`config.mk`:
```
export PLATFORM = asap7
export DESIGN_NAME = regfile_issue
export DESIGN_NICKNAME = d
export VERILOG_FILES = /design/src/rtl/regfile_issue.sv
export SDC_FILE = /design/constraint.sdc
export NUM_CORES = 1
export LEC_CHECK = 0
export ABC_AREA = 1
export BUFFER_PORTS_ARGS = -buffer_cell BUFx2_ASAP7_75t_R
export CAP_MARGIN = 40
export CORE_UTILIZATION = 30
export CORNER = WC
export DETAILED_ROUTE_END_ITERATION = 16
export GPL_TIMING_DRIVEN = 0
export HOLD_SLACK_MARGIN = 8.0
export SYNTH_ARGS = -nofsm -noshare
export SYNTH_HDL_FRONTEND = slang
export SYNTH_SLANG_ARGS = --single-unit
```
`constraint.sdc`:
```
# times in ps, capacitances in fF
create_clock -name clk -period 415 [get_ports clk]
set_input_delay 0 -clock clk [delete_from_list [all_inputs] [get_ports clk]]
set_output_delay 0 -clock clk [all_outputs]
set_load 10 [all_outputs]
```
`src/rtl/regfile_issue.sv`:
```
// Operand-issue and write-back stage of the POCO 16-bit datapath.
// Holds the register file, the EX operand register and the ALU result write-back.
module regfile_issue #(
  parameter int NREG = 8,
  parameter int W    = 16,
  localparam int AW  = $clog2(NREG)
) (
  input  logic          clk,
  input  logic          rst,
  input  logic          in_valid,
  output logic          in_ready,
  input  logic [AW-1:0] in_rd,
  input  logic [AW-1:0] in_rs,
  input  logic [2:0]    in_com,
  input  logic          in_use_imm,
  input  logic [W-1:0]  in_imm,
  input  logic          in_we,
  input  logic          hold,
  output logic [W-1:0]  alu_a,
  output logic [W-1:0]  alu_b,
  output logic [2:0]    alu_com,
  input  logic [W-1:0]  alu_y,
  output logic          wb_valid,
  output logic [AW-1:0] wb_addr,
  output logic [W-1:0]  wb_data,
  output logic [15:0]   retire_cnt,
  input  logic [AW-1:0] dbg_addr,
  output logic [W-1:0]  dbg_data
);

  logic [W-1:0]  regs [NREG];
  logic          ex_valid;
  logic [W-1:0]  ex_a;
  logic [W-1:0]  ex_b;
  logic [2:0]    ex_com;
  logic [AW-1:0] ex_rd;
  logic          ex_we;

  logic          fwd;
  logic          xfer;
  logic [W-1:0]  a_src;
  logic [W-1:0]  b_src;

  assign in_ready = ~hold;
  assign xfer     = in_valid & in_ready;

  // EX result lands on the same edge that samples the next operands
  assign fwd = ex_valid & ex_we;

  always_comb begin
    a_src = regs[in_rd];
    if (fwd && ex_rd == in_rd)
      a_src = alu_y;
    b_src = in_use_imm ? in_imm : regs[in_rs];
    if (fwd && ex_rd == in_rs && !in_use_imm)
      b_src = alu_y;
  end

  assign wb_valid = ex_valid & ex_we & ~hold;
  assign wb_addr  = ex_rd;
  assign wb_data  = alu_y;

  assign alu_a    = ex_a;
  assign alu_b    = ex_b;
  assign alu_com  = ex_com;
  assign dbg_data = regs[dbg_addr];

  always_ff @(posedge clk) begin
    if (rst) begin
      for (int i = 0; i < NREG; i++)
        regs[i] <= '0;
      ex_valid   <= 1'b0;
      ex_a       <= '0;
      ex_b       <= '0;
      ex_com     <= 3'b000;
      ex_rd      <= '0;
      ex_we      <= 1'b0;
      retire_cnt <= 16'h0000;
    end else begin
      if (wb_valid) begin
        regs[ex_rd] <= alu_y;
        retire_cnt  <= retire_cnt + 16'd1;
      end
      if (!hold) begin
        ex_valid <= in_valid;
        if (xfer) begin
          ex_a   <= a_src;
          ex_b   <= b_src;
          ex_com <= in_com;
          ex_rd  <= in_rd;
          ex_we  <= in_we;
        end
      end
    end
  end

endmodule

```
=== Word-level counts from Yosys, hierarchy flattened ===
Memories as Yosys holds them, arrays and structs flattened. A register that Yosys moved wholly into a read port is not among the register bits.
Cells that the tools add are included.

* Add/sub/neg operators: 1
* Multiply operators: 0
* Divide/modulo/power cells: 0
* $lt $le $gt $ge: 0
* Equal/unequal tests: 1
* Shift operators: 0
* Multiplexer cells: 10
* Bitwise logic cells: 4
* Reduce and logical (&&, ||, !) cells: 5

{| class="wikitable"
|+ Operators by type and width
! kind !! number
|-
| $mux W16 || 3
|-
| $add A16 B1 Y16 const B || 1
|-
| $reduce_or A16 Y1 || 1
|-
| $mux W1 || 6
|-
| $and A1 B1 Y1 || 3
|-
| $eq A3 B3 Y1 || 1
|-
| $mux W3 || 1
|-
| $logic_and A1 B1 Y1 || 2
|-
| $reduce_and A2 Y1 || 1
|-
| $logic_not A1 Y1 || 1
|-
| $not A1 Y1 || 1
|}

* Register bits: 40
* Bits in latches: 0
* Memory bits (writable): 128
* Memory bits (read-only): 0
* Bits of input ports: 50
* Output and inout port bits: 88
* Word-level logic and storage cells: 28
* Memories: 1

{| class="wikitable"
|+ Memories
! name !! words !! width !! read ports !! clocked after memory_dff !! wr ports !! line !! RTL
|-
| regs || 8 || 16 || 3 || 1 || 8 || 31 || <nowiki>logic [W-1:0] regs [NREG];</nowiki>
|}

=== Depth between registers and ports, before layout ===
Gate-level depths: netlist of the first run.

* Depth in word-level cells: 7
* Depth in mapped cells: 10
* Gate-level depth less buffers: 8

=== Worst setup path after synthesis of the first run ===
Ideal clock, no wire load.

* Kind: register -> register
* Start point: reg retire_cnt[2]
* End point: reg retire_cnt[10]
* Setup time: 29.9 ps
* Arrival: 370.2 ps
* Data required time: 385.1 ps
* Path slack: 14.9 ps
* Cell stages (with the launch flop): 7
* Buffers on the path: 0
* Period minus slack after synthesis: 400.1 ps
* Cell sequence: DFFHQNx1 INVx1 NAND2x1 NOR2x1 AND3x1 NAND3x1 AOI21x1

* Longest elaborated chain between the ends: 1

{| class="wikitable"
|+ RTL lines
! what !! line !! RTL
|-
| from (decl) || 26 || <nowiki>output logic [15:0] retire_cnt,</nowiki>
|-
| from (signal assigned) || 82 || <nowiki>retire_cnt <= retire_cnt + 16'd1;</nowiki>
|-
| $add A16 B1 Y16 || 82 ||
|}

No other way between the ends.
A chain may end at the register's enable or synchronous reset.

==> results of run 1 <==
layout make-up:
| type | count | area, um2 |
|---|---|---|
| Buffer | 144 | 12.58 |
| Clock buffer | 23 | 7.932 |
| Clock inverter | 9 | 2.100 |
| Fill cell | 3094 | 398.8 |
| Inverter | 212 | 9.914 |
| Multi-Input combinational cell | 1147 | 115.5 |
| Sequential cell | 184 | 53.65 |
| Tap cell | 233 | 6.794 |
| Timing Repair Buffer | 319 | 24.48 |
| Timing Repair inverter | 1 | 0.08748 |
metrics by stage:
| step | area [um2] | hold WS [ps] | cells |
|---|---|---|---|
| after floorplan | 191.1 | 17.14 | 1688 |
| after global placement | 206.2 | 42.95 | 2035 |
| after detailed placement | 206.2 | 43.39 | 2035 |
| after CTS | 229.5 | 10.45 | 2233 |
| after global routing | 233.1 | 11.78 | 2272 |
| final | 233.1 | 14.35 | 2272 |
registers in the layout, summed over array words and instances, names as in the netlist:
register	cells
alu_a	16
alu_b	16
alu_com	3
ex_valid	1
ex_we	1
regs	128
retire_cnt	16
wb_addr	3
kinds of logic after synthesis:
logic type | Yosys count | synth area share, %
xor+xnor | 8 | 0.6790
compound gates | 730 | 39.76
flops | 184 | 28.07
simple gates | 409 | 19.94
buf+inv | 357 | 11.54
synth_stat cells, types with 4 or more instances:
| library cell | n |
|---|---|
| OAI21x1 | 160 |
| NOR2x1 | 141 |
| BUFx3 | 20 |
| NOR2x2 | 9 |
| BUFx2 | 98 |
| AND3x1 | 11 |
| BUFx4f | 6 |
| DFFHQNx1 | 184 |
| INVx1 | 203 |
| INVx2 | 7 |
| AOI21x1 | 140 |
| AND2x2 | 145 |
| NAND2x1 | 88 |
| OA21x2 | 144 |
| AO21x1 | 204 |
| AO21x2 | 80 |
| AND3x4 | 8 |
| BUFx6f | 19 |
| XNOR2x2 | 4 |
path summary, 6_finish.rpt:
check | from | end | cells past startpoint
hold / removal | in_imm[5] | alu_b[5]$_SDFFE_PP0P_ | 8
setup reg to reg | ex_valid$_SDFFE_PP0N_ | regs[2][13]$_SDFFCE_PN0P_ | 7
hold reg to reg | retire_cnt[1]$_SDFFE_PP0P_ | retire_cnt[1]$_SDFFE_PP0P_ | 1
setup / recovery | ex_valid$_SDFFE_PP0N_ | regs[2][13]$_SDFFCE_PN0P_ | 7
placed cells by master (no fill, tap or decap), types with 3 or more instances in the layout:
cell type	synthesis	layout
AOI21x1	140	140
BUFx3	20	25
DFFHQNx1	184	184
AND3x1	11	9
NOR2x2	9	11
INVx5	1	3
INVx1	203	174
BUFx2	98	395
INVx2	7	35
BUFx16f	0	16
NAND2x1	88	88
XNOR2x2	4	4
AO21x1	204	204
OA21x2	144	144
CKINVDCx8	0	3
AND3x4	8	8
AND2x2	145	145
NOR2x1	141	139
BUFx24	0	6
XOR2x2	3	3
BUFx4f	6	8
AO21x2	80	80
OAI21x1	160	160
BUFx6f	19	32
power groups by stage:
stage | combinational (mW) | clock [mW] | sequential [mW]
finish | 0.265 | 0.546 | 0.425
global route | 0.272 | 0.563 | 0.426
CTS | 0.260 | 0.549 | 0.426
detailed placement | 0.235 | 0 | 0.439
global placement | 0.234 | 0 | 0.439
floorplan | 0.185 | 0 | 0.438
critical path: cells and delay by family, from the launching register on:
| kind | cells | cell delay, ps |
|---|---|---|
| AND/OR/NAND/NOR | 4 | 179 |
| flip-flops | 1 | 93 |
| AO/OA/AOI/OAI | 1 | 34 |
| buffers and inverters | 2 | 76 |
metal layers:
metal	routed length, um	global-route usage (%)	up-vias
M1	-	-	6146
M2	2455	24.11	9131
M3	3075	20.72	1248
M4	830	3.957	139
M5	170	2.387	2
M6	0	0	0
M7	0	0	-
what timing repair did:
item,in CTS,in global routing
gates resized for setup,53,32
gates cloned,0,2
hold buffers,155,0
hold endpoints to repair,175,0
endpoints found under the setup margin,82,62
setup buffers,11,38
pin swaps,8,14
==> metrics.yaml, run 1 <==
yosys:
  yosysSeqAreaShare_pct: 28.07
  synthArstFlopShare_pct: 0
  syn_avg_cell_area_um2: 0.1132
  synth_top_area_share_pct: 28.07
  syn_inst: 1688
  synth-seq-cells: 184
  synth_warnings: 1
  synth-main-ff-cell: "DFFHQNx1"
  synth_area_leaders: "DFFHQNx1 28%, OAI21x1 9.8%, AO21x1 9.3%"
  syn_area_um2: 191.1
  synth_cell_types: 32
  yosysTopAreaCell: "DFFHQNx1"
  syn_nets: 1738
clock_network:
  path_clk_slew_ps: 23
  ctsRootBufferMaster: "BUFx8"
  clock-sinks: 184
  clockBufferDepth: 2
  h-tree-depth: 4
  clock_latency_ps: 124
  cts_tree: "built"
  cts_buffers: 17
outcome:
  status: "finished clean"
detailed_routing:
  viasPerCell: 7.335
  drc: 0
  ant_nets: 0
  drt_iter0_drc: 218
  drt-total-wl_mm: 6.531
  via_count: 16670
  first_pass_iters: 4
  wire_per_inst_um: 2.875
setup_path:
  crit_path_frequent_cell: "NOR2x2"
  ff2ff_setup_slack_ps: 5
  path_class: "register to register"
  endpoint_kind: "register"
  crit_fanout: 10
  start_kind: "register"
  max_stage_delay_ps: 93
  cp_data_required_time_ps: 515
  crit_chain: "NOR2x2, NAND3x2, INVx4, AND3x4, NOR2x2, BUFx6f, AO21x2"
  arrival_ps: 510
  worst_path_max_delay_cell: "DFFHQNx1"
global_routing:
  grt_pass1_vias: 14390
  grt_pass1_wl_mm: 9.143
  track_usage_pct: 10.50
  grt_start_max_net_pins: 19
  overflow: 0
cells_and_area:
  fin_util_pct: 36.89
  drive_gt1_share_pct: 45.95
  insertedDiodeCount: 0
  nets: 2076
  syn_to_final_growth_pct: 21.96
sta:
  min_period_ps: 410.2
  finalCritPeriodShare_pct: 98.85
  rsz0062_at_grt: "true"
  maxSlewHeadroom_pct: 43.37
  hold_violations: 0
  finalSetupTns_ps: 0
  fmax_mhz: 2438
  setup_viol: 0
  fin_ws_ps: 4.783
  clock_skew_ps: 10.58
  drv_slew: 0
  tightest_slew_ps: 181.2
floorplan:
  core_area_um2: 631.9
  dieArea_um2: 742.0
  initial_core_util_pct: 30.25
  rows: 93
  ios: 138
  die_h_um: 27.24
  die_x_um: 27.24
pwr:
  finalPower_mw: 1.236
  p_int_uw: 863.7
  vdd_drop_max_mv: 4.153
  sw_frac_of_total_pct: 29.84
  p_per_area_mw_per_mm2: 5301
  power_frac_clock_pct: 44.2
  power_frac_comb_pct: 21.4
  p_seq_share_pct: 34.4
  p_leak_nw: 3240
  p_sw_uw: 368.7
hold_path:
  hold_class: "primary input to register"
run:
  cap_violations: 0
placement:
  gp_congestion: 0.6209
  dp_hpwl_mm: 4.809
  dp_slack_ps: -9.924
  numPortBuffers: 114
Power figures use the tool's default switching activity.
==> run 2, diff against run 1 <==
SETUP_SLACK_MARGIN = 10.0   (was unset)
==> metrics.yaml, run 2 (synthesized netlist as in run 1, its figures left out) <==
sta:
  fmax_mhz: 2479  # was 2438 MHz
  hold_violations: 0  # unchanged
  finalSetupTns_ps: 0  # unchanged
  rsz0062_at_grt: "true"  # unchanged
  setup_viol: 0  # unchanged
  finalCritPeriodShare_pct: 97.21  # was 98.85%
  fin_ws_ps: 11.58  # was 4.783 ps
  maxSlewHeadroom_pct: 43.39  # was 43.37%
  clock_skew_ps: 10.46  # was 10.58 ps
  tightest_slew_ps: 181.2  # about the same
  drv_slew: 0  # unchanged
  min_period_ps: 403.4  # was 410.2 ps
pwr:
  p_per_area_mw_per_mm2: 5275  # was 5301 mW/mm2
  p_leak_nw: 3286  # was 3240 nW
  finalPower_mw: 1.236  # about the same
  vdd_drop_max_mv: 4.175  # was 4.153 mV
clock_network:
  path_clk_slew_ps: 22  # was 23 ps
  clock_latency_ps: 124  # about the same
  cts_tree: "built"  # unchanged
  h-tree-depth: 4  # unchanged
  clock-sinks: 184  # unchanged
  clockBufferDepth: 2  # unchanged
  ctsRootBufferMaster: "BUFx8"  # unchanged
  cts_buffers: 17  # unchanged
global_routing:
  grt_pass1_wl_mm: 9.185  # was 9.143 mm
  grt_start_max_net_pins: 19  # unchanged
  track_usage_pct: 10.54  # was 10.50%
  overflow: 0  # unchanged
  grt_pass1_vias: 14500  # was 14390
placement:
  gp_congestion: 0.6209  # unchanged
  numPortBuffers: 114  # unchanged
  postPlaceCellArea_um2: 206.2  # unchanged
  dp_slack_ps: -9.924  # unchanged
  dp_hpwl_mm: 4.809  # unchanged
detailed_routing:
  drt-total-wl_mm: 6.559  # was 6.531 mm
  wire_per_inst_um: 2.868  # was 2.875 um
  via_count: 16720  # was 16670
  wl_m4_um: 858  # was 830 um
  viasPerCell: 7.310  # was 7.335
  wl_m3_mm: 3.085  # was 3.075 mm
  ant_nets: 0  # unchanged
  wl_m2_mm: 2.440  # was 2.455 mm
  drc: 0  # unchanged
  first_pass_iters: 5  # was 4
  drt_iter0_drc: 233  # was 218
cells_and_area:
  insertedDiodeCount: 0  # unchanged
  nets: 2091  # was 2076
  fin_util_pct: 37.08  # was 36.89%
  final_common_cell: "BUFx2"  # unchanged
  stdcell_area_um2: 234.3  # was 233.1 um2
  drive_gt1_share_pct: 46.15  # was 45.95%
  final_cell_mix: "408 x BUFx2, 204 x AO21x1, 184 x DFFHQNx1"  # was 395 x BUFx2, 204 x AO21x1, 184 x DFFHQNx1
  largest_reg_flops: 128  # unchanged
  syn_to_final_growth_pct: 22.60  # was 21.96%
  top_register: "regs"  # unchanged
setup_path:
  worst_path_max_delay_cell: "DFFHQNx1"  # unchanged
  crit_path_frequent_cell: "NOR2x2"  # unchanged
  crit_fanout: 10  # unchanged
  cp_data_required_time_ps: 513  # was 515 ps
  endpoint_kind: "register"  # unchanged
  start_kind: "register"  # unchanged
  crit_chain: "NOR2x2, NAND3x2, INVx5, AND3x4, NOR2x2, BUFx6f, AO21x2"  # was NOR2x2, NAND3x2, INVx4, AND3x4, NOR2x2, BUFx6f, AO21x2
  path_class: "register to register"  # unchanged
  arrival_ps: 502  # was 510 ps
  max_stage_delay_ps: 94  # was 93 ps
floorplan:
  die_x_um: 27.24  # unchanged
  core_area_um2: 631.9  # unchanged
  die_h_um: 27.24  # unchanged
  dieArea_um2: 742.0  # unchanged
  initial_core_util_pct: 30.25  # unchanged
  rows: 93  # unchanged
  ios: 138  # unchanged
hold_path:
  hold_class: "primary input to register"  # unchanged
run:
  cap_violations: 0  # unchanged
outcome:
  status: "finished clean"  # unchanged
## run 2: what timing repair did
action | in CTS | in global routing
cloned | 0 | 3
pin swaps | 13 | 12
setup endpoints to repair | 108 | 55
endpoints found under the hold margin | 175 | 0
resized for setup | 72 | 18
hold buffers | 146 | 0
setup buffers | 40 | 31
## run 2: per-layer routing
metal,track usage [%],up-vias,part of all wire (%)
M2,24.17,9105,37
M6,0,0,0
M1,-,6177,-
M7,0,-,0
M4,4.004,169,13
M5,2.398,0,2.7
M3,20.81,1268,47
## run 2: worst paths after layout
path | start | endpoint | slack [ps] | depth (start not counted)
min reg2reg | retire_cnt[1]$_SDFFE_PP0P_ | retire_cnt[1]$_SDFFE_PP0P_ | 88 | 1
max reg2reg | ex_valid$_SDFFE_PP0N_ | regs[1][5]$_SDFFCE_PN0P_ | 12 | 7
min | in_imm[5] | alu_b[5]$_SDFFE_PP0P_ | 14 | 8
max | ex_valid$_SDFFE_PP0N_ | regs[1][5]$_SDFFCE_PN0P_ | 12 | 7
## run 2: area by class of cell
cell class,instances,area (um2)
Buffer,145,12.76
Sequential cell,184,53.65
Timing Repair Buffer,333,25.63
Timing Repair inverter,1,0.08748
Inverter,212,9.900
Tap cell,233,6.794
Clock buffer,23,7.932
Multi-Input combinational cell,1147,115.5
Clock inverter,9,2.100
Fill cell,3099,397.6
## run 2: where the power goes
part / leakage [nW] / internal [mW] / switching [mW]
clock network: 197 / 0.345 / 0.202
registers: 469 / 0.422 / 0.00327
logic: 2620 / 0.0968 / 0.164
total: 3290 / 0.863 / 0.370
## run 2: worst max-delay path: cells and delay by family (launching register included)
| family | cells | cell delay, ps |
|---|---|---|
| AO/OA/AOI/OAI | 1 | 34 |
| AND/OR/NAND/NOR | 4 | 173 |
| buffers and inverters | 2 | 71 |
| flip-flops | 1 | 94 |
## run 2: stage by stage
stage / std cells / hold slack, ps
finish: 2287 / 14.03
global route: 2287 / 11.83
CTS: 2253 / 10.45
detailed placement: 2035 / 43.39
global placement: 2035 / 42.95
floorplan: 1688 / 17.14
==> run 3, diff against run 2 <==
clock period = 520 ps   (was 415 ps; I/O delays follow)
==> metrics.yaml, run 3 (synthesized netlist as in run 1, its figures left out) <==
sta:
  clock_skew_ps: 10.26  # was 10.46 ps
  min_period_ps: 480.8
  finalCritPeriodShare_pct: 92.46
  tightest_slew_ps: 185.5  # was 181.2 ps
  rsz0062_at_grt: "false"  # was true
  maxSlewHeadroom_pct: 42.03  # was 43.39%
  hold_violations: 0  # unchanged
  drv_slew: 0  # unchanged
  timing.hold.ws_ps: 13.14  # was 14.03 ps
  setup_viol: 0  # unchanged
  finalSetupTns_ps: 0  # unchanged
  fmax_mhz: 2080
detailed_routing:
  wire_per_inst_um: 2.911  # was 2.868 um
  first_pass_iters: 5  # unchanged
  viasPerCell: 7.384  # was 7.310
  drt-total-wl_mm: 6.460  # was 6.559 mm
  ant_nets: 0  # unchanged
  drt_iter0_drc: 236  # was 233
  via_count: 16380  # was 16720
  drc: 0  # unchanged
setup_path:
  crit_fanout: 10  # unchanged
  path_class: "register to output port"  # was register to register
  worst_r2r_path_depth: 11  # was 7
  arrival_ps: 481  # was 502 ps
  endpoint_kind: "output port"  # was register
  cp_data_required_time_ps: 520  # was 513 ps
  r2r-start: "wb_addr[0]$_SDFFE_PP0P_"  # was ex_valid$_SDFFE_PP0N_
  ff2ff_setup_slack_ps: 63  # was 12 ps
  start_kind: "register"  # unchanged
  rr_endpoint: "alu_b[7]$_SDFFE_PP0P_"  # was regs[1][5]$_SDFFCE_PN0P_
clock_network:
  clock_latency_ps: 123  # was 124 ps
  clockBufferDepth: 2  # unchanged
  cts_buffers: 17  # unchanged
  cts_tree: "built"  # unchanged
  clock-sinks: 184  # unchanged
  h-tree-depth: 4  # unchanged
  ctsRootBufferMaster: "BUFx8"  # unchanged
  cts_setup_buffers: 0  # was 40
  path_clk_slew_ps: 23  # was 22 ps
pwr:
  power_frac_clock_pct: 44.4  # was 44.3%
  p_int_uw: 685.3  # was 863.0 uW
  finalPower_uw: 982.1  # was 1.236 mW
  p_per_area_mw_per_mm2: 4320  # was 5275 mW/mm2
  sw_frac_of_total_pct: 29.91  # about the same
  p_seq_share_pct: 34.6  # was 34.4%
  p_sw_uw: 293.7  # was 369.6 uW
  power_frac_comb_pct: 21.0  # was 21.3%
  p_leak_nw: 3083  # was 3286 nW
  vdd_drop_max_mv: 3.225  # was 4.175 mV
cells_and_area:
  regArea_um2: 53.65  # unchanged
  insertedDiodeCount: 0  # unchanged
  nets: 2023  # was 2091
  final_common_cell: "BUFx2"  # unchanged
  multiInputGateArea_um2: 115.4  # was 115.5 um2
  syn_to_final_growth_pct: 18.95  # was 22.60%
  fillers: 3110  # was 3099
  drive_gt1_share_pct: 42.85  # was 46.15%
  final_cell_mix: "364 x BUFx2, 204 x AO21x1, 203 x INVx1"  # was 408 x BUFx2, 204 x AO21x1, 184 x DFFHQNx1
  largest_reg_flops: 128  # unchanged
  top_register: "regs"  # unchanged
floorplan:
  initial_core_util_pct: 30.25  # unchanged
  ios: 138  # unchanged
  die_x_um: 27.24  # unchanged
  die_h_um: 27.24  # unchanged
  dieArea_um2: 742.0  # unchanged
  rows: 93  # unchanged
  core_area_um2: 631.9  # unchanged
run:
  cap_violations: 0  # unchanged
global_routing:
  grt_pass1_vias: 14300  # was 14500
  grt_pass1_wl_mm: 9.094  # was 9.185 mm
  track_usage_pct: 10.43  # was 10.54%
  overflow: 0  # unchanged
  grt_start_max_net_pins: 19  # unchanged
placement:
  gp_congestion: 0.6209  # unchanged
  dp_hpwl_mm: 4.809  # unchanged
  numPortBuffers: 114  # unchanged
outcome:
  status: "finished clean"  # unchanged
hold_path:
  hp-start: "in_use_imm"  # was in_imm[5]
  hold_class: "primary input to register"  # unchanged
  min_path_cells: 7  # was 8
  min_to: "alu_b[0]$_SDFFE_PP0P_"  # was alu_b[5]$_SDFFE_PP0P_
run 3: changes by cell type in the layout (fill, tap and decap cells not counted), sizes merged:
cell	previous run	this run
BUF	501	434
INV	217	216
run 3: power groups by stage:
stage          clock [mW]  sequential (mW)  combinational [mW]
2_1_floorplan           0            0.350               0.148
3_3_place_gp            0            0.350               0.188
3_5_place_dp            0            0.351               0.188
4_1_cts             0.438            0.340               0.205
5_1_grt             0.449            0.340               0.213
6_report            0.436            0.339               0.206
run 3: final cells by class:
type	instances	area share [%]
sequential	184	23.60
inverter	212	4.169
multi-input combinational	1147	50.76
clock inverter	9	0.9236
clock buffer	23	3.489
timing repair buffer	266	8.530
buffer	145	5.535
tap	233	2.989
run 3: how the worst max path moves through the flow:
| stage | start | end | slack, ps | cells past startpoint |
|---|---|---|---|---|
| global placement | ex_we$_SDFFE_PP0P_ | regs[6][13]$_SDFFCE_PN0P_ | 96 | 7 |
| detailed placement | ex_valid$_SDFFE_PP0N_ | regs[6][12]$_SDFFCE_PN0P_ | 95 | 7 |
| finish | ex_valid$_SDFFE_PP0N_ | wb_valid | 39 | 4 |
| CTS | ex_valid$_SDFFE_PP0N_ | wb_valid | 34 | 4 |
| global route | ex_valid$_SDFFE_PP0N_ | wb_valid | 19 | 4 |
| floorplan | retire_cnt[2]$_SDFFE_PP0P_ | retire_cnt[10]$_SDFFE_PP0P_ | 120 | 6 |
run 3: critical path: stages, from the launching register on:
cell and delay, ps:
DFFHQNx1 90, NOR2x1 55, NAND2x2 56, INVx2 70, BUFx2 80
run 3: per-layer routing:
metal / wire length [um] / vias up / share of wire, % / GRT usage [%]
M1: - / 6040 / - / -
M4: 789 / 154 / 12 / 3.858
M3: 3032 / 1181 / 47 / 20.54
M7: 0 / - / 0 / 0
M2: 2475 / 9005 / 38 / 24.13
M6: 0 / 2 / 0 / 0
M5: 163 / 2 / 2.5 / 2.317
run 3: through the flow:
step	std cells	cell area, um2	setup slack [ps]	utilization, %
after global placement	2035	206.2	95.74	32.64
after global routing	2219	227.3	19.26	35.98
after floorplan	1688	191.1	119.9	-
after CTS	2219	227.3	34.21	35.98
final	2219	227.3	39.21	35.98
after detailed placement	2035	206.2	95.08	32.64
run 3: what timing repair did:
item / CTS / global route
gates resized for setup: 0 / 0
hold endpoints to repair: 175 / 0
hold buffers: 152 / 0
